## src/rtl/neuron_acc_ctrl.sv

```systemverilog
// neuron_acc_ctrl: sequences one accumulation job through an external ALU.
// The accumulator is fed back to the ALU as operand B. Each accepted term
// loads the ALU result and decrements the term counter. The final value is
// presented on out_data until the consumer takes it.
// Optional build macro: NEURON_ACC_SAT_EN. When it is defined, an add of 1
// at the maximum positive accumulator value holds the accumulator at that
// maximum instead of letting the ALU result wrap.
module neuron_acc_ctrl #(
    parameter int alu_width = 12,
    parameter int cnt_width = 8
) (
    input  logic                        clk,
    input  logic                        rst,
    input  logic                        start,
    input  logic [cnt_width-1:0]        num_terms,
    input  logic                        in_valid,
    output logic                        in_ready,
    input  logic                        in_bit,
    input  logic                        in_op,
    output logic                        alu_in_a_lsb,
    output logic                        alu_op,
    output logic signed [alu_width-1:0] alu_in_b,
    input  logic signed [alu_width-1:0] alu_result,
    output logic                        busy,
    output logic                        out_valid,
    input  logic                        out_ready,
    output logic signed [alu_width-1:0] out_data
);

    typedef enum logic [1:0] {
        IDLE  = 2'd0,
        ACCUM = 2'd1,
        DONE  = 2'd2
    } state_t;

    localparam logic signed [alu_width-1:0] ACC_MAX = {1'b0, {(alu_width-1){1'b1}}};
    localparam logic [cnt_width-1:0]        CNT_ONE = cnt_width'(1);

    state_t                        state_q, state_d;
    logic signed [alu_width-1:0]   acc_q, acc_d;
    logic [cnt_width-1:0]          cnt_q, cnt_d;
    logic                          term_acc;
    logic                          sat_hold;

    // The ALU operands pass straight through in every state. Operand B is the
    // raw accumulator, and a negative value is left for the ALU to clamp.
    assign alu_in_a_lsb = in_bit;
    assign alu_op       = in_op;
    assign alu_in_b     = acc_q;

    // Handshake and status signals are decoded from the state alone.
    assign in_ready  = (state_q == ACCUM);
    assign busy      = (state_q != IDLE);
    assign out_valid = (state_q == DONE);
    assign out_data  = acc_q;

    assign term_acc = in_valid && in_ready;

`ifdef NEURON_ACC_SAT_EN
    // Stop an add at the positive limit so it cannot wrap to negative.
    assign sat_hold = !in_op && in_bit && (acc_q == ACC_MAX);
`else
    assign sat_hold = 1'b0;
`endif

    // State, accumulator and counter registers. All three are cleared by the
    // asynchronous reset, which discards any job in progress.
    always_ff @(posedge clk or posedge rst) begin
        if (rst) begin
            state_q <= IDLE;
            acc_q   <= '0;
            cnt_q   <= '0;
        end else begin
            state_q <= state_d;
            acc_q   <= acc_d;
            cnt_q   <= cnt_d;
        end
    end

    // Next-state logic. A start with zero terms goes straight to DONE with
    // the accumulator cleared. The last accepted term moves the FSM to DONE
    // on the same edge.
    always_comb begin
        state_d = state_q;
        acc_d   = acc_q;
        cnt_d   = cnt_q;
        unique case (state_q)
            IDLE: begin
                if (start) begin
                    acc_d = '0;
                    if (num_terms != '0) begin
                        cnt_d   = num_terms;
                        state_d = ACCUM;
                    end else begin
                        cnt_d   = '0;
                        state_d = DONE;
                    end
                end
            end
            ACCUM: begin
                if (term_acc) begin
                    if (!sat_hold)
                        acc_d = alu_result;
                    cnt_d = cnt_q - CNT_ONE;
                    if (cnt_q == CNT_ONE)
                        state_d = DONE;
                end
            end
            DONE: begin
                if (out_ready)
                    state_d = IDLE;
            end
            default: state_d = IDLE;
        endcase
    end

endmodule

```

## config.mk

```make
export PLATFORM = asap7
export DESIGN_NAME = neuron_acc_ctrl
export DESIGN_NICKNAME = d
export VERILOG_FILES = /design/src/rtl/neuron_acc_ctrl.sv
export SDC_FILE = /design/constraint.sdc
export NUM_CORES = 1
export LEC_CHECK = 0
export ABC_AREA = 1
export BUFFER_PORTS_ARGS = -buffer_cell BUFx2_ASAP7_75t_R
export CORE_UTILIZATION = 25
export CORNER = BC
export DETAILED_ROUTE_END_ITERATION = 8
export PLACE_DENSITY_LB_ADDON = 0.08
export SLEW_MARGIN = 20
export SYNTH_ARGS = -nofsm -noshare
export SYNTH_HDL_FRONTEND = slang
export SYNTH_SLANG_ARGS = --single-unit
```

## constraint.sdc

```tcl
# times in ps, capacitances in fF
create_clock -name clk -period 180 [get_ports clk]
set_clock_uncertainty 15 [all_clocks]
set_input_delay 27 -clock clk [delete_from_list [all_inputs] [get_ports clk]]
set_output_delay 27 -clock clk [all_outputs]
set_load 0.5 [all_outputs]
```

## asap7_excerpts/config.mk

```make
# Some lines of asap7/config.mk
# A value set with ?= is a default, which the design's own settings replace.
export DONT_USE_CELLS          = *x1p*_ASAP7* *xp*_ASAP7*
export DONT_USE_CELLS          += SDF* ICG*
export IO_PLACER_H             ?= M4
export IO_PLACER_V             ?= M5
export PLACE_DENSITY ?= 0.60
export MIN_ROUTING_LAYER       ?= M2
export MIN_CLK_ROUTING_LAYER   ?= M4
export MAX_ROUTING_LAYER       ?= M7
```

## asap7_excerpts/tech.lef

```lef
# Some lines of asap7/lef/asap7_tech_1x_201209.lef
LAYER M1
  TYPE ROUTING ;
  DIRECTION VERTICAL ;
  PITCH 0.036 ;
  WIDTH 0.018 ;
END M1
LAYER M2
  TYPE ROUTING ;
  DIRECTION HORIZONTAL ;
  WIDTH 0.018 ;
  PITCH 0.045 0.036 ;
END M2
LAYER M3
  TYPE ROUTING ;
  DIRECTION VERTICAL ;
  PITCH 0.036 ;
  WIDTH 0.018 ;
END M3
LAYER M4
  TYPE ROUTING ;
  DIRECTION HORIZONTAL ;
  PITCH 0.048 ;
  WIDTH 0.024 ;
END M4
LAYER M5
  TYPE ROUTING ;
  DIRECTION VERTICAL ;
  PITCH 0.048 ;
  WIDTH 0.024 ;
END M5
LAYER M6
  TYPE ROUTING ;
  DIRECTION HORIZONTAL ;
  PITCH 0.064 ;
  WIDTH 0.032 ;
END M6
LAYER M7
  TYPE ROUTING ;
  DIRECTION VERTICAL ;
  PITCH 0.064 ;
  WIDTH 0.032 ;
  TYPE ROUTING ;
  DIRECTION VERTICAL ;
END M7
# Some lines of asap7/lef/asap7sc7p5t_28_R_1x_220121a.lef
SITE asap7sc7p5t
  CLASS CORE ;
  SIZE 0.054 BY 0.270 ;
END asap7sc7p5t
```

## asap7_excerpts/setRC.tcl

```tcl
# Some lines of asap7/setRC.tcl
# Resistance in kohm and capacitance in fF, per um of wire. Final timing uses extracted values instead.
set_layer_rc -layer M2 -resistance 4.62311E-02 -capacitance 1.84542E-01
set_layer_rc -layer M3 -resistance 3.63251E-02 -capacitance 1.53955E-01
set_layer_rc -layer M4 -resistance 2.03083E-02 -capacitance 1.89434E-01
set_layer_rc -layer M5 -resistance 1.93005E-02 -capacitance 1.71593E-01
set_layer_rc -layer M6 -resistance 1.18619E-02 -capacitance 1.76146E-01
set_layer_rc -layer M7 -resistance 1.25311E-02 -capacitance 1.47030E-01
set_wire_rc -signal -resistance 3.23151E-02 -capacitance 1.73323E-01
set_wire_rc -clock -resistance 5.13971E-02 -capacitance 1.44549E-01
```

## asap7_excerpts/cells.lib

```liberty
/* An excerpt, not the whole library; the values are those that the flow read. Cells: for some kinds
   of gate, the type with the most total area after synthesis (run 1). It also covers part of the
   worst setup path after layout (run 1). Some of that path's arcs have their delay table, in full.
   Of an arc's conditions, only those that set its delay on the path are kept. Units and nominal
   conditions, the same in each file, are given once. Everything else is left out. */
/* asap7/lib/NLDM/asap7sc7p5t_INVBUF_RVT_FF_nldm_220122.lib.gz */
library (asap7sc7p5t_INVBUF_RVT_FF_nldm_211120) {
  delay_model : table_lookup;
  capacitive_load_unit (1,ff);
  leakage_power_unit : "1pW";
  time_unit : "1ps";
  voltage_unit : "1V";
  input_threshold_pct_fall : 50;
  input_threshold_pct_rise : 50;
  nom_temperature : 0;
  nom_voltage : 0.77;
  output_threshold_pct_fall : 50;
  output_threshold_pct_rise : 50;
  slew_lower_threshold_pct_fall : 10;
  slew_lower_threshold_pct_rise : 10;
  slew_upper_threshold_pct_fall : 90;
  slew_upper_threshold_pct_rise : 90;
  operating_conditions (PVT_0P77V_0C) {
    process : 1;
    temperature : 0;
    voltage : 0.77;
  }
  lu_table_template (delay_template_7x7_x1) {
    variable_1 : input_net_transition;
    variable_2 : total_output_net_capacitance;
  }
  cell (BUFx6f_ASAP7_75t_R) {
    area : 0.1458;
    pin (Y) {
      direction : output;
      function : "A";
      timing () {
        related_pin : "A";
        timing_sense : positive_unate;
        timing_type : combinational;
        cell_fall (delay_template_7x7_x1) {
          index_1 ("5, 10, 20, 40, 80, 160, 320");
          index_2 ("2.88, 5.76, 11.52, 23.04, 46.08, 92.16, 184.32");
          values ( \
            "11.6621, 13.293, 16.0337, 20.8956, 30.1405, 48.369, 84.7359", \
            "13.3651, 14.9841, 17.745, 22.5971, 31.841, 50.0699, 86.4332", \
            "16.4406, 18.0847, 20.795, 25.6444, 34.9128, 53.1437, 89.5148", \
            "20.8547, 22.59, 25.426, 30.38, 39.6808, 57.9089, 94.2168", \
            "27.0463, 28.9333, 31.9833, 37.1106, 46.4456, 64.7215, 101.006", \
            "35.7222, 37.8226, 41.1084, 46.4533, 55.8543, 74.0139, 110.301", \
            "48.2373, 50.5824, 54.2681, 60.1279, 69.7688, 87.9994, 124.265" \
          );
        }
      }
    }
    pin (A) {
      direction : input;
      capacitance : 1.33316;
      rise_capacitance : 1.33316;
      fall_capacitance : 1.32962;
    }
  }
  cell (INVx1_ASAP7_75t_R) {
    area : 0.04374;
    leakage_power () {
      value : 32.6162;
    }
    pin (Y) {
      direction : output;
      function : "!A";
    }
    pin (A) {
      direction : input;
      capacitance : 0.683716;
      rise_capacitance : 0.683678;
      fall_capacitance : 0.683716;
    }
  }
}
/* asap7/lib/NLDM/asap7sc7p5t_OA_RVT_FF_nldm_211120.lib.gz */
library (asap7sc7p5t_OA_RVT_FF_nldm_211120) {
  lu_table_template (delay_template_7x7_x1) {
    variable_1 : input_net_transition;
    variable_2 : total_output_net_capacitance;
  }
  cell (OAI22x1_ASAP7_75t_R) {
    area : 0.1458;
    pin (Y) {
      direction : output;
      function : "(!A1 * !A2) + (!B1 * !B2)";
      timing () {
        related_pin : "A1";
        timing_sense : negative_unate;
        timing_type : combinational;
        when : "(!A2 * B1 * !B2)";
        cell_rise (delay_template_7x7_x1) {
          index_1 ("5, 10, 20, 40, 80, 160, 320");
          index_2 ("0.72, 1.44, 2.88, 5.76, 11.52, 23.04, 46.08");
          values ( \
            "7.41469, 9.39593, 13.2164, 20.7098, 35.4084, 64.5616, 122.795", \
            "8.50967, 10.4851, 14.3524, 21.9021, 36.5927, 65.7775, 124.011", \
            "10.1124, 12.4475, 16.6244, 24.218, 39.0164, 68.1507, 126.352", \
            "12.5621, 15.3655, 20.2324, 28.7471, 43.6214, 72.9697, 131.202", \
            "16.2439, 19.7248, 25.7067, 35.835, 52.674, 82.6625, 140.895", \
            "21.7849, 26.2751, 33.7537, 46.2743, 66.1639, 100.655, 160.249", \
            "30.0493, 35.7929, 45.3805, 61.2056, 86.6327, 128.024, 197" \
          );
        }
      }
    }
    pin (A1) {
      direction : input;
      capacitance : 1.19764;
      rise_capacitance : 1.18129;
      fall_capacitance : 1.19764;
    }
    pin (A2) {
      direction : input;
      capacitance : 1.33519;
      rise_capacitance : 1.33519;
      fall_capacitance : 1.33423;
    }
    pin (B1) {
      direction : input;
      capacitance : 1.10439;
      rise_capacitance : 1.10301;
      fall_capacitance : 1.10439;
    }
    pin (B2) {
      direction : input;
      capacitance : 1.24926;
      rise_capacitance : 1.24926;
      fall_capacitance : 1.23281;
    }
  }
}
/* asap7/lib/NLDM/asap7sc7p5t_SIMPLE_RVT_FF_nldm_211120.lib.gz */
library (asap7sc7p5t_SIMPLE_RVT_FF_nldm_250407) {
  cell (NOR2x1_ASAP7_75t_R) {
    area : 0.08748;
    cell_leakage_power : 45.8729;
    leakage_power () {
      value : 45.8729;
    }
    pin (Y) {
      direction : output;
      function : "(!A * !B)";
    }
    pin (A) {
      direction : input;
      capacitance : 1.08944;
      rise_capacitance : 1.05275;
      fall_capacitance : 1.08944;
    }
    pin (B) {
      direction : input;
      capacitance : 1.10419;
      rise_capacitance : 1.10419;
      fall_capacitance : 1.10223;
    }
  }
}
/* asap7/lib/NLDM/asap7sc7p5t_SEQ_RVT_FF_nldm_220123.lib */
library (asap7sc7p5t_SEQ_RVT_FF_nldm_220123) {
  lu_table_template (delay_template_7x7) {
    variable_1 : input_net_transition;
    variable_2 : total_output_net_capacitance;
  }
  cell (DFFASRHQNx1_ASAP7_75t_R) {
    area : 0.37908;
    leakage_power () {
      value : 190.671;
    }
    pin (QN) {
      direction : output;
      function : "IQN";
      timing () {
        related_pin : "CLK";
        timing_sense : non_unate;
        timing_type : rising_edge;
        cell_fall (delay_template_7x7) {
          index_1 ("5, 10, 20, 40, 80, 160, 320");
          index_2 ("0.72, 1.44, 2.88, 5.76, 11.52, 23.04, 46.08");
          values ( \
            "36.5224, 40.4407, 46.7566, 56.3899, 71.9257, 99.6584, 153.253", \
            "38.0546, 41.9779, 48.2945, 57.9249, 73.4601, 101.169, 154.744", \
            "40.8568, 44.7739, 51.0991, 60.73, 76.2625, 103.966, 157.508", \
            "45.0069, 48.9207, 55.2367, 64.8754, 80.4174, 108.155, 161.747", \
            "50.5199, 54.4289, 60.7485, 70.3828, 85.9414, 113.695, 167.257", \
            "57.7569, 61.6462, 67.9493, 77.5765, 93.1119, 120.851, 174.49", \
            "66.8251, 70.6945, 76.9778, 86.5942, 102.135, 129.85, 183.41" \
          );
        }
      }
    }
    pin (CLK) {
      direction : input;
      capacitance : 0.503152;
      rise_capacitance : 0.503152;
      fall_capacitance : 0.502958;
    }
    pin (D) {
      direction : input;
      capacitance : 0.623429;
      rise_capacitance : 0.623429;
      fall_capacitance : 0.620511;
    }
    pin (RESETN) {
      direction : input;
      capacitance : 0.802909;
      rise_capacitance : 0.802909;
      fall_capacitance : 0.800303;
    }
    pin (SETN) {
      direction : input;
      capacitance : 1.16446;
      rise_capacitance : 1.16211;
      fall_capacitance : 1.16446;
    }
    ff (IQN,IQNN) {
      clear : "!SETN";
      clocked_on : "CLK";
      next_state : "!D";
      preset : "!RESETN";
    }
  }
}
```

# --- Word-level counts from Yosys, hierarchy flattened ---
# Cells that the tools add are included.
totals:
  ff_bits: 22
  out_inout_bits: 29
  elab_cells: 31
classes:
  addsub: 1
  eq_ne: 7
  mux: 13
  reduce_logical: 7
op_table:
  columns: ["operator", "n"]
  rows:
  - ["$mux 12", 2]
  - ["$mux 8", 3]
  - ["$pmux 12 s2", 1]
  - ["$pmux 8 s2", 1]
  - ["$mux 2", 5]
  - ["$eq 8x1->1 const B", 1]
  - ["$reduce_bool 8->1", 1]
  - ["$sub 8x1->8 const B", 1]
  - ["$ne 2x1->1 const B", 3]
  - ["$pmux 2 s3", 1]
  - ["$reduce_and 4->1", 1]
  - ["$reduce_bool 2->1", 2]
  - ["$reduce_and 3->1", 1]
  - ["$eq 2x1->1 const B", 1]
  - ["$eq 2x2->1 const B", 1]
  - ["$logic_not 2->1", 1]
  - ["$ne 2x2->1 const B", 1]
  - ["$logic_and 1x1->1", 1]

# --- Depth between registers and ports, before layout ---
# Gate-level depths: netlist (run 1).
logic_depth:
  ltp_word: 4
  ltp_mapped: 8
  ltp_nobuf: 7

# --- Worst setup path before layout (run 1) ---
# No wires, ideal clock.
synth_timing:
  kind: "reg2reg"
  from: "reg state_q[1]"
  to: "reg cnt_q[7]"
  arrival_ps: 144.9
  path_slack_ps: 5.0
  stages_incl_launch_ff: 8
  n_path_buf: 2
  period_less_slack_ps: 175.0
  cell_sequence: "DFFASRHQNx1 -> BUFx6f -> INVx4 -> NOR3x1 -> NOR3x2 -> BUFx6f -> OAI21x1 -> OAI21x1"
synth_between:
  elab_chain_len: 4
  elab_cells_between_ends: 8
  cone_classes: "3 x eq/ne; 1 x mux; 4 x reduce/logical"
synth_rtl:
  columns: ["element", "line", "text"]
  rows:
  - ["start, declared", "39", "state_t state_q, state_d;"]
  - ["start signal, assigned", "74", "state_q <= state_d;"]
  - ["$eq 2x1->1", "52, 87", null]
  - ["$logic_and 1x1->1", "57", "assign term_acc = in_valid && in_ready;"]
  - ["$ne 2x1->1 (no line)", null, null]
  - ["$reduce_and 3->1 (no line)", null, null]
  - ["end signal, assigned", "76", "cnt_q <= cnt_d;"]
  - ["end, declared", "41", "logic [cnt_width-1:0] cnt_q, cnt_d;"]
# Parallel ways exist; a longest one is shown, timed or not.
# A chain may end at the register's enable or synchronous reset.

# --- Worst setup path in the final report (run 1) ---
layout_timing:
  from: "reg state_q[0]"
  to: "reg acc_q[4], in the netlist alu_in_b[4]"
layout_between:
  elab_chain_len: 4
  elab_cells_between_ends: 8
  cone_classes: "3 x eq/ne; 1 x mux; 4 x reduce/logical"
layout_rtl:
  columns: ["element", "line", "text"]
  rows:
  - ["$eq 2x1->1", "52, 87", null]
  - ["$logic_and 1x1->1", "57", null]
  - ["$ne 2x1->1 (no line)", null, null]
  - ["$reduce_and 3->1 (no line)", null, null]
  - ["end signal, assigned", "71", "acc_q <= '0;"]
  - ["end signal, assigned", "75", "acc_q <= acc_d;"]
  - ["end, declared", "40", "logic signed [alu_width-1:0] acc_q, acc_d;"]
# Parallel ways exist; a longest one is shown, timed or not.

# --- Cells and area after synthesis (run 1), for the excerpt's cell types ---
synth_cell_usage:
  columns: ["cell", "n", "total_area_um2"]
  rows:
  - ["DFFASRHQNx1", 22, 8.340]
  - ["INVx1", 40, 1.750]
  - ["NOR2x1", 20, 1.750]
  - ["OAI22x1", 12, 1.750]
  - ["BUFx6f", 3, 0.437]
  - ["types not in the excerpt (22)", 87, 9.215]
  - ["total", 184, 23.241]

# --- Worst setup path after layout (run 1), arc by arc ---
# With extracted wires. A load is pins plus wire; the timer also models wire resistance, so a delay can differ from the table's value at that load.
layout_launch:
  kind: "reg2reg"
  launch_clock_arrival_ps: 36.3
layout_path_arcs:
  columns: ["cell", "pins", "edge_in_out", "wire_delay_in_ps", "in_slew_ps", "output_load_fF", "cell_delay_ps"]
  rows:
  - ["DFFASRHQNx1", "CLK to QN", "rise to fall", 0.0, 30.0, 1.35, 46.3]
  - ["BUFx6f", "A to Y", "fall to fall", 0.0, 18.4, 10.75, 18.8]
  - ["BUFx6f", "A to Y", "fall to fall", 2.6, 16.2, 2.93, 15.2]
  - ["NOR3x2", "B to Y", "fall to rise", 0.3, 6.2, 3.96, 12.1]
  - ["NOR3x2", "C to Y", "rise to fall", 0.3, 18.3, 5.25, 18.5]
  - ["BUFx6f", "A to Y", "fall to fall", 0.5, 23.2, 7.93, 19.1]
  - ["BUFx6f", "A to Y", "fall to fall", 1.9, 12.8, 3.80, 14.6]
  - ["OAI22x1", "A1 to Y", "fall to rise", 0.2, 6.9, 0.70, 7.8]
layout_path_end:
  arrival_ps: 194.5
  t_required_ps: 189.3
  path_slack_ps: -5.2

==> metrics.txt, run 1 <==
Worst-Margin Slew 54.83 ps; Inserted Clock Buffers 3; I/O Pins 56; Yosys top cell area share 0.3588; final instance area 34.58 sq um; PortBufs 51; Achievable Freq 5401 MHz; NetSw 0.7223 mW; outcome finished, violations left; fin worst setup slack -5.159 ps; cell accounting for the most synthesized area DFFASRHQNx1; failing checks setup timing; CP endpoint kind flip-flop; Starting Density 0.2559; Slew headroom 0.8287; Seq pwr share 0.246; H-tree Lvls 1; asr flop ratio synth 1.000; Netlist cell types 27; vias in the first global route 1808; final core utilization 0.3807; Seq. cell area 8.340 sq um; register area share after synthesis 0.3588; DIE AREA 135.5 sq um; required time of the worst setup path 189 ps; Horiz. Die Dim 11.64 microns; clock power share 0.056; critical path class flip-flop to flip-flop; clock buffer depth 2; M3 WL post-DR 251 microns; Synth area leaders DFFASRHQNx1 (36%), INVx1 (7.5%), NOR2x1 (7.5%); Mean Syn Cell Area 0.1263 sq um; hold depth 5; Pwr per Cell Area 46950 mW/mm^2; DRT Pass-1 Iters 3; area of the multi-input gates 11.36 sq um; CP max FO 7; total grt overflow 0; Hold Crit Class input pin to flip-flop; Min Clock Period, post-route 185.2 ps; Final Hold Slack 1.613 ps; CTS tree built; final net count 331; starting DRC count in detailed routing 20; final wirelength 530 microns; Avg WL per Cell 1.421 microns; Final setup viols 12; total clock sinks 22; LEAKAGE 17.07 nW; DIE HEIGHT 11.64 microns; via/cell ratio 4.962; area delta synth->final 48.81%; worst hold endpoint cnt_q[6]; vias after detailed routing 1851; Synth Warn # 1; core area 90.83 sq um; Yosys reg bits 22; Antenna Cells 0; hpwl dp 409.9 microns; Max-cap violations 0; worst-skew pair later-pin latency 37 ps; row count 35; fill count 515; Setup crit start kind flip-flop; clock slew at reported path FFs 30 ps; share of cells above drive strength 1 0.4620; CP Data Arrival Time 194 ps; reg2reg setup slack -5 ps; first-pass GRT wire length 842 microns; all-layer global routing usage 0.04832; gp weighted congestion 0.5196; HP Start num_terms[6]; worst reg-to-reg path cell count 7; FF-to-FF Start state_q[0]; Max Slew Vio Count 0; Gate Count Post-Synth 184; placed inst area 29.86 sq um; worst reg2reg endpoint alu_in_b[4]; WL M2 211 microns; Post-Synthesis Cell Area 23.24 sq um; Power Internal 0.9014 mW; largest net degree at the start of global routing 23; Comb power frac 0.698; Root Buffer BUFx2; Sw Share 0.4448; count of final hold-check violations 0; peak supply drop 8704 uV; period utilization 1.029; antenna-violating nets left 0; commonest register cell after synthesis DFFASRHQNx1; Routed M4 length 40 microns; RSZ-0062 raised after global routing yes; DRC 0
layout by cell type, fill, tap and decap left out, types with 5 or more instances in the layout:
cell type | synthesis | routed
AO21x1 | 6 | 6
AOI21x1 | 9 | 9
BUFx2 | 16 | 80
BUFx3 | 1 | 27
BUFx6f | 3 | 10
DFFASRHQNx1 | 22 | 22
INVx1 | 40 | 40
NAND2x1 | 17 | 17
NOR2x1 | 20 | 17
NOR2x2 | 2 | 5
OAI21x1 | 11 | 11
OAI22x1 | 12 | 12
TIEHIx1 | 1 | 22
metal layers:
| metal | global-route usage | share of wire | up-vias |
|---|---|---|---|
| M6 | 0 | 0 | 0 |
| M7 | 0 | 0 | - |
| M4 | 0.01567 | 0.075 | 35 |
| M5 | 0.02020 | 0.051 | 0 |
| M2 | 0.1108 | 0.40 | 976 |
| M1 | - | - | 763 |
| M3 | 0.09054 | 0.47 | 77 |
critical path, stage by stage (launching register included):
cell and delay, ps:
DFFASRHQNx1 46, BUFx6f 19, BUFx6f 15, NOR3x2 12
NOR3x2 18, BUFx6f 19, BUFx6f 15, OAI22x1 8
layout make-up:
type,count,share of cell area
tie cells,22,0.02782
clock inverters,1,0.002108
repair buffers,115,0.2761
inverters,43,0.05902
clock buffers,3,0.006324
multi-input cells,97,0.3284
well taps,70,0.05902
flip-flops and latches,22,0.2411
flip-flops by register name, indices dropped and copies added, names as in the netlist:
register and cells:
cnt_q 8, alu_in_b 12, state_q 2
logic make-up after synthesis:
family	count (synthesis)	synth area share
AOI/OAI and AO/OA	41	0.2146
other	1	0.001882
and+or+nand+nor	53	0.2403
xor gates and xnor gates	3	0.02070
buffers and inverters	64	0.1637
DFF	22	0.3588
power groups by stage:
stage,clock network (mW),registers [mW],logic [mW]
after detailed placement,0,0.410,0.961
after global placement,0,0.410,0.963
final,0.0910,0.399,1.13
after global routing,0.0989,0.407,1.20
after CTS,0.0945,0.401,1.04
after floorplan,0,0.385,0.768
worst max path at each step:
| stage | from | slack (ps) | depth (start not counted) | to |
|---|---|---|---|---|
| 2_1_floorplan | state_q[1] | 5 | 7 | cnt_q[7] |
| 3_3_place_gp | state_q[1] | -0.8 | 6 | cnt_q[7] |
| 3_5_place_dp | state_q[1] | -2 | 6 | cnt_q[7] |
| 4_1_cts | state_q[0] | -9 | 5 | out_valid |
| 5_1_grt | state_q[0] | -10 | 7 | alu_in_b[4] |
| 6_report | state_q[0] | -5 | 7 | alu_in_b[4] |
what timing repair did:
item / CTS / global route
hold endpoints to repair: 37 / 0
setup buffers: 6 / 11
pin swaps: 1 / 3
hold buffers: 29 / 0
gates resized for setup: 6 / 10
cloned: 0 / 1
endpoints found under the setup margin: 12 / 25
cells in the mapped netlist (4+ instances only):
cell type / instances
NOR2x1: 20
AO21x1: 6
NAND3x1: 4
NAND2x1: 17
OAI21x1: 11
BUFx2: 16
DFFASRHQNx1: 22
OAI22x1: 12
INVx1: 40
AOI21x1: 9
metrics by stage:
| step | instances | TNS (ps) | setup slack [ps] | power [mW] |
|---|---|---|---|---|
| after floorplan | 205 | 0 | 5.034 | 1.153 |
| after global placement | 323 | -0.9167 | -0.8214 | 1.373 |
| after detailed placement | 323 | -2.643 | -2.175 | 1.371 |
| after CTS | 362 | -76.41 | -9.465 | 1.533 |
| after global routing | 373 | -132.4 | -9.986 | 1.702 |
| final | 373 | -38.83 | -5.159 | 1.624 |
No activity file was read; power rests on OpenSTA's default activity.
==> run 2: changes to the inputs <==
BUFFER_PORTS_ARGS = -buffer_cell BUFx3_ASAP7_75t_R   (was -buffer_cell BUFx2_ASAP7_75t_R)
CORE_ASPECT_RATIO = 1.4   (was unset)
SLEW_MARGIN = unset   (was 20)
==> run 2 against run 1 <==
The flow finishes with violations (hold timing, setup timing); global-route usage up 0.27 points; combinational power about the same; register-to-register slack about the same; wire length up 1.1%; count of clock-buffer cells in the layout unchanged; fmax down 0.17%; clock power up 15%.
==> metrics.txt, run 2 (synthesized netlist as in run 1, its figures left out) <==
final net count 329 (-0.60%); RSZ-0062 raised after global routing yes; gp weighted congestion 0.5101 (-1.8%); Power Internal 0.9057 mW (+0.48%); worst-skew pair later-pin latency 40 ps (+4 ps); Final setup viols 15 (+3); first-pass GRT wire length 882 microns (+4.8%); Worst-Margin Slew 61.41 ps (+6.581 ps); DIE AREA 136.1 sq um (+0.40%); Achievable Freq 5391 MHz (-0.17%); area of the multi-input gates 11.30 sq um (-0.51%); fin worst setup slack -5.478 ps (-0.3191 ps); Worst setup startpoint state_q[0]; worst hold endpoint cnt_q[1]; Final Power 1.620 mW (-0.25%); most common cell after layout, fill and taps aside BUFx3; HP Start num_terms[1]; row count 41 (+17%); M3 WL post-DR 269 microns (+7.2%); period utilization 1.030 (+0.001773); Largest register FFs 12 (unchanged); H-tree Lvls 1 (unchanged); DRC 0 (unchanged); Horiz. Die Dim 10.15 microns (-13%); Seq pwr share 0.246 (about the same); starting DRC count in detailed routing 25 (+25%); clock slew at reported path FFs 20 ps (-10 ps); hold depth 4 (-1); worst path cell trace BUFx3, BUFx6f, NOR3x2, NOR3x2, BUFx4f, OAI22x1; vias after detailed routing 1832 (-1.0%); CP Data Arrival Time 197 ps (+3 ps); Comb power frac 0.689 (-0.009); reg2reg setup slack -5 ps (about the same); vias in the first global route 1809 (+0.055%); Starting Density 0.2592 (+0.003327); failing checks hold timing, setup timing; Hold Crit Class input pin to flip-flop; NetSw 0.7138 mW (-1.2%); antenna-violating nets left 0 (unchanged); peak supply drop 8004 uV (-8.0%); Antenna Cells 0 (unchanged); worst reg-to-reg path cell count 6 (-1); Slew headroom 0.8081 (-0.02057); clock buffer depth 2 (unchanged); Min Clock Period, post-route 185.5 ps (+0.3191 ps); CP max FO 11 (+4); Final Hold Slack -0.02107 ps (-1.634 ps); DRT Pass-1 Iters 2 (-1); hpwl dp 419.1 microns (+2.2%); crit-path max cell delay 48 ps (+2 ps); share of cells above drive strength 1 0.4585 (-0.003574); worst reg2reg endpoint alu_in_b[4]; Setup crit start kind flip-flop; required time of the worst setup path 192 ps (+2 ps); Max Slew Vio Count 0 (unchanged); via/cell ratio 4.783 (-3.6%); Seq. cell area 8.340 sq um (unchanged); PortBufs 51 (unchanged); Sw Share 0.4407 (-0.004083); DIE HEIGHT 13.41 microns (+15%); all-layer global routing usage 0.05098 (+0.002663); area delta synth->final 51.13%; final wirelength 536 microns (+1.1%); Setup WS pre-CTS -5.868 ps (-3.693 ps); count of final hold-check violations 1 (+1); CP most frequent cell NOR3x2; I/O Pins 56 (unchanged); total grt overflow 0 (unchanged); CP endpoint kind flip-flop; Avg WL per Cell 1.399 microns (-1.5%); FF-to-FF Start state_q[0]; Root Buffer BUFx4; Routed M4 length 50 microns (+25%); WL M2 198 microns (-6.2%); clock power share 0.065 (+0.009); LEAKAGE 17.64 nW (+3.3%); critical path class flip-flop to flip-flop; Inserted Clock Buffers 3 (unchanged); CTS tree built; CP max-delay cell DFFASRHQNx1; commonest non-fill, non-tap cells in the layout BUFx3 (74), INVx1 (39), BUFx2 (33), DFFASRHQNx1 (22), TIEHIx1 (22); Max-cap violations 0 (unchanged); Pwr per Cell Area 46110 mW/mm^2 (-1.8%); core area 89.67 sq um (-1.3%); total clock sinks 22 (unchanged); fill count 485 (-5.8%); largest net degree at the start of global routing 23 (unchanged); outcome finished, violations left
==> run 2: cell types whose count changed in the layout (fill, tap and decap cells not counted), sizes merged <==
cell | before | now
BUF | 118 | 116
==> run 2: final cells by class <==
cell class / count / area share
clock buffer: 3 / 0.008717
inverter: 43 / 0.05770
clock inverter: 1 / 0.002076
multi-input combinational: 97 / 0.3217
tap: 82 / 0.06808
tie: 22 / 0.02740
timing repair buffer: 113 / 0.2769
sequential: 22 / 0.2374
==> run 2: worst max path at each step <==
stage | to | slack (ps) | depth (start not counted)
global route | cnt_q[1] | -13 | 7
floorplan | cnt_q[7] | 5 | 7
finish | alu_in_b[4] | -5 | 6
detailed placement | cnt_q[6] | -6 | 5
global placement | cnt_q[6] | -6 | 7
CTS | in_ready | -6 | 4
==> run 2: per-stage QoR <==
stage,instance area [sq um],TNS (ps),hold slack [ps],util,instances
after floorplan,24.16,0,13.02,-,205
after global placement,30.75,-81.21,22.20,0.3429,334
after detailed placement,30.75,-68.21,22.41,0.3429,334
after CTS,34.70,-31.40,0.2944,0.3870,379
after global routing,35.12,-186.2,1.723,0.3917,383
final,35.12,-49.76,-0.02107,0.3917,383
==> run 2: routing by layer <==
layer | vias up | GRT usage | share of wire
M4 | 21 | 0.01869 | 0.093
M5 | 0 | 0.01476 | 0.032
M2 | 978 | 0.1073 | 0.37
M1 | 759 | - | -
M3 | 74 | 0.1070 | 0.50
M7 | - | 0 | 0
M6 | 0 | 0 | 0
==> run 2: timing repair <==
action / in CTS / in global routing
gates resized for setup: 7 / 1
pin swaps: 3 / 2
hold endpoints to repair: 40 / 0
gates cloned: 1 / 0
endpoints found under the setup margin: 25 / 23
hold buffers: 32 / 0
setup buffers: 10 / 4
==> run 2: power by group through the flow <==
stage	Clock (mW)	Combinational (mW)	Sequential (mW)
2_1_floorplan	0	0.768	0.385
3_3_place_gp	0	0.998	0.415
3_5_place_dp	0	0.994	0.415
4_1_cts	0.108	1.11	0.400
5_1_grt	0.112	1.18	0.406
6_report	0.105	1.12	0.398
==> run 2: critical path, delay by kind of cell (launching register included) <==
kind,cells,cell delay (ps)
AOI/OAI and AO/OA,1,12
buffers and inverters,3,57
and+or+nand+nor,2,32
DFF,1,48
==> run 3: changes to the inputs <==
ABC_AREA = unset   (was 1)
==> run 3 against run 2 <==
The flow finishes with violations (setup timing); die area shrank 15%; sequential power shrank 9.3%; non-clock buffer count shrank 5; utilization grew 0.94 points; clock power shrank 26%; design area shrank 14%; sequential share of layout area grew 3.8 points; synthesized area shrank 18%; hold slack gained 3.2 ps.
==> metrics.txt, run 3 <==
RSZ-0062 raised after global routing yes; Hold Crit Class input pin to flip-flop; all-layer global routing usage 0.05144 (+0.0004556); first-pass GRT wire length 769 microns (-13%); Gate Count Post-Synth 136 (-26%); Min Clock Period, post-route 187.9 ps (+2.403 ps); starting DRC count in detailed routing 10 (-60%); vias in the first global route 1679 (-7.2%); hpwl dp 362.2 microns (-14%); Pwr per Cell Area 41850 mW/mm^2 (-9.2%); Yosys top cell area share 0.4363 (+0.07746); core area 75.35 sq um (-16%); share of cells above drive strength 1 0.5587 (+0.1002); top-count cell post-synth INVx1; Inserted Clock Buffers 3 (unchanged); period utilization 1.044 (+0.01335); most common cell after layout, fill and taps aside BUFx3; Avg WL per Cell 1.471 microns (+5.1%); top post-synthesis cells by count INVx1 (25), DFFASRHQNx1 (22), BUFx2 (17); Root Buffer BUFx2; Setup WS pre-CTS 1.525 ps (+7.394 ps); total grt overflow 0 (unchanged); row count 38 (-7.3%); Worst-Margin Slew 52.38 ps (-9.032 ps); DRT Pass-1 Iters 2 (unchanged); CP max FO 7 (-4); Final TNS setup -44.67 ps (+5.089 ps); Slew headroom 0.8363 (+0.02823); Yosys reg bits 22 (unchanged); gp weighted congestion 0.5200 (+1.9%); critical path class flip-flop to flip-flop; DRC 0 (unchanged); outcome finished, violations left; clock slew at reported path FFs 27 ps (+7 ps); count of final hold-check violations 0 (-1); final core utilization 0.4011 (+0.009415); Starting Density 0.2537 (-0.005519); required time of the worst setup path 197 ps (+5 ps); I/O Pins 56 (unchanged); Max Slew Vio Count 0 (unchanged); Largest register FFs 12 (unchanged); fin worst setup slack -7.881 ps (-2.403 ps); largest net degree at the start of global routing 23 (unchanged); Synth Warn # 1 (unchanged); CP Data Arrival Time 205 ps (+7 ps); register area share after synthesis 0.4363 (+0.07746); CTS tree built; Setup crit start kind flip-flop; antenna-violating nets left 0 (unchanged); commonest register cell after synthesis DFFASRHQNx1; total clock sinks 22 (unchanged); CP endpoint kind flip-flop; final net count 276 (-16%); Synth area leaders DFFASRHQNx1 (44%), AO22x1 (8.2%), BUFx2 (6.5%); H-tree Lvls 1 (unchanged); Mean Syn Cell Area 0.1405 sq um (+11%); Final setup viols 14 (-1); Achievable Freq 5323 MHz (-1.3%); peak supply drop 6981 uV (-13%); clock buffer depth 2 (unchanged); placed inst area 26.49 sq um (-14%); via/cell ratio 5.241 (+9.6%); LEAKAGE 14.77 nW (-16%); Horiz. Die Dim 9.390 microns (-7.5%); area delta synth->final 58.13%; failing checks setup timing; Post-Synthesis Cell Area 19.11 sq um (-18%); Max-cap violations 0 (unchanged); worst-skew pair later-pin latency 35 ps (-6 ps); DIE AREA 115.9 sq um (-15%); vias after detailed routing 1693 (-7.6%); PortBufs 51 (unchanged); asr flop ratio synth 1.000 (unchanged); Netlist cell types 30 (+11%); final instance area 30.22 sq um (-14%); cell accounting for the most synthesized area DFFASRHQNx1; Final Hold Slack 3.188 ps (+3.209 ps); final wirelength 475 microns (-11%); commonest non-fill, non-tap cells in the layout BUFx3 (67), BUFx2 (37), INVx1 (24), DFFASRHQNx1 (22), TIEHIx1 (22); Antenna Cells 0 (unchanged); DIE HEIGHT 12.35 microns (-7.9%)
run 3: cells by family after synthesis:
family / share of synthesized area
and+or+nand+nor: 0.1281
AOI/OAI and AO/OA: 0.2838
DFF: 0.4363
buffers and inverters: 0.1495
other: 0.002288
run 3: stage by stage:
step           instances  total power [mW]
2_1_floorplan        157            0.8665
3_3_place_gp         278             1.101
3_5_place_dp         278             1.100
4_1_cts              321             1.254
5_1_grt              323             1.314
6_report             323             1.265
run 3: routing by layer:
| layer | routed length, microns | track usage | up-vias |
|---|---|---|---|
| M2 | 172 | 0.1027 | 933 |
| M3 | 247 | 0.1123 | 72 |
| M7 | 0 | 0 | - |
| M6 | 0 | 0.0005528 | 0 |
| M4 | 38 | 0.01702 | 25 |
| M5 | 17 | 0.01683 | 2 |
| M1 | - | - | 661 |
run 3: area by class of cell:
type                    instances  area, sq um
flip-flops and latches         22        8.340
tie cells                      22       0.9623
clock buffers                   3       0.2187
repair buffers                108        9.302
well taps                      76        2.216
fillers                       407        45.13
inverters                      26        1.166
multi-input cells              66        8.019
run 3: worst paths after layout:
path,slack (ps),depth (start not counted),end,start
max in group asynchronous,130,4,state_q[1],rst
setup / recovery,-8,6,cnt_q[5],state_q[0]
hold reg to reg,28,1,cnt_q[6],cnt_q[6]
min in group asynchronous,6,4,alu_in_b[8],rst
setup reg to reg,-8,6,cnt_q[5],state_q[0]
hold / removal,3,3,cnt_q[0],start
run 3: timing repair:
action / 4_1_cts / 5_1_grt
setup buffers: 6 / 2
hold buffers: 34 / 0
gates resized for setup: 7 / 3
setup endpoints to repair: 6 / 24
pin swaps: 2 / 5
hold endpoints to repair: 40 / 0
run 3: worst max-delay path: stages, from the launching register on:
cell         delay, ps
DFFASRHQNx1         49
BUFx3               20
AND2x4              14
AO21x2              22
BUFx6f              15
OA211x2             25
AO221x2             24
run 3: power breakdown:
group          internal, mW  switching, mW  total, mW  leakage, nW
clock network        0.0229         0.0542     0.0772        0.130
registers             0.303         0.0575      0.361         2.52
logic                 0.473          0.354      0.827         12.1
total                 0.799          0.466       1.26         14.8
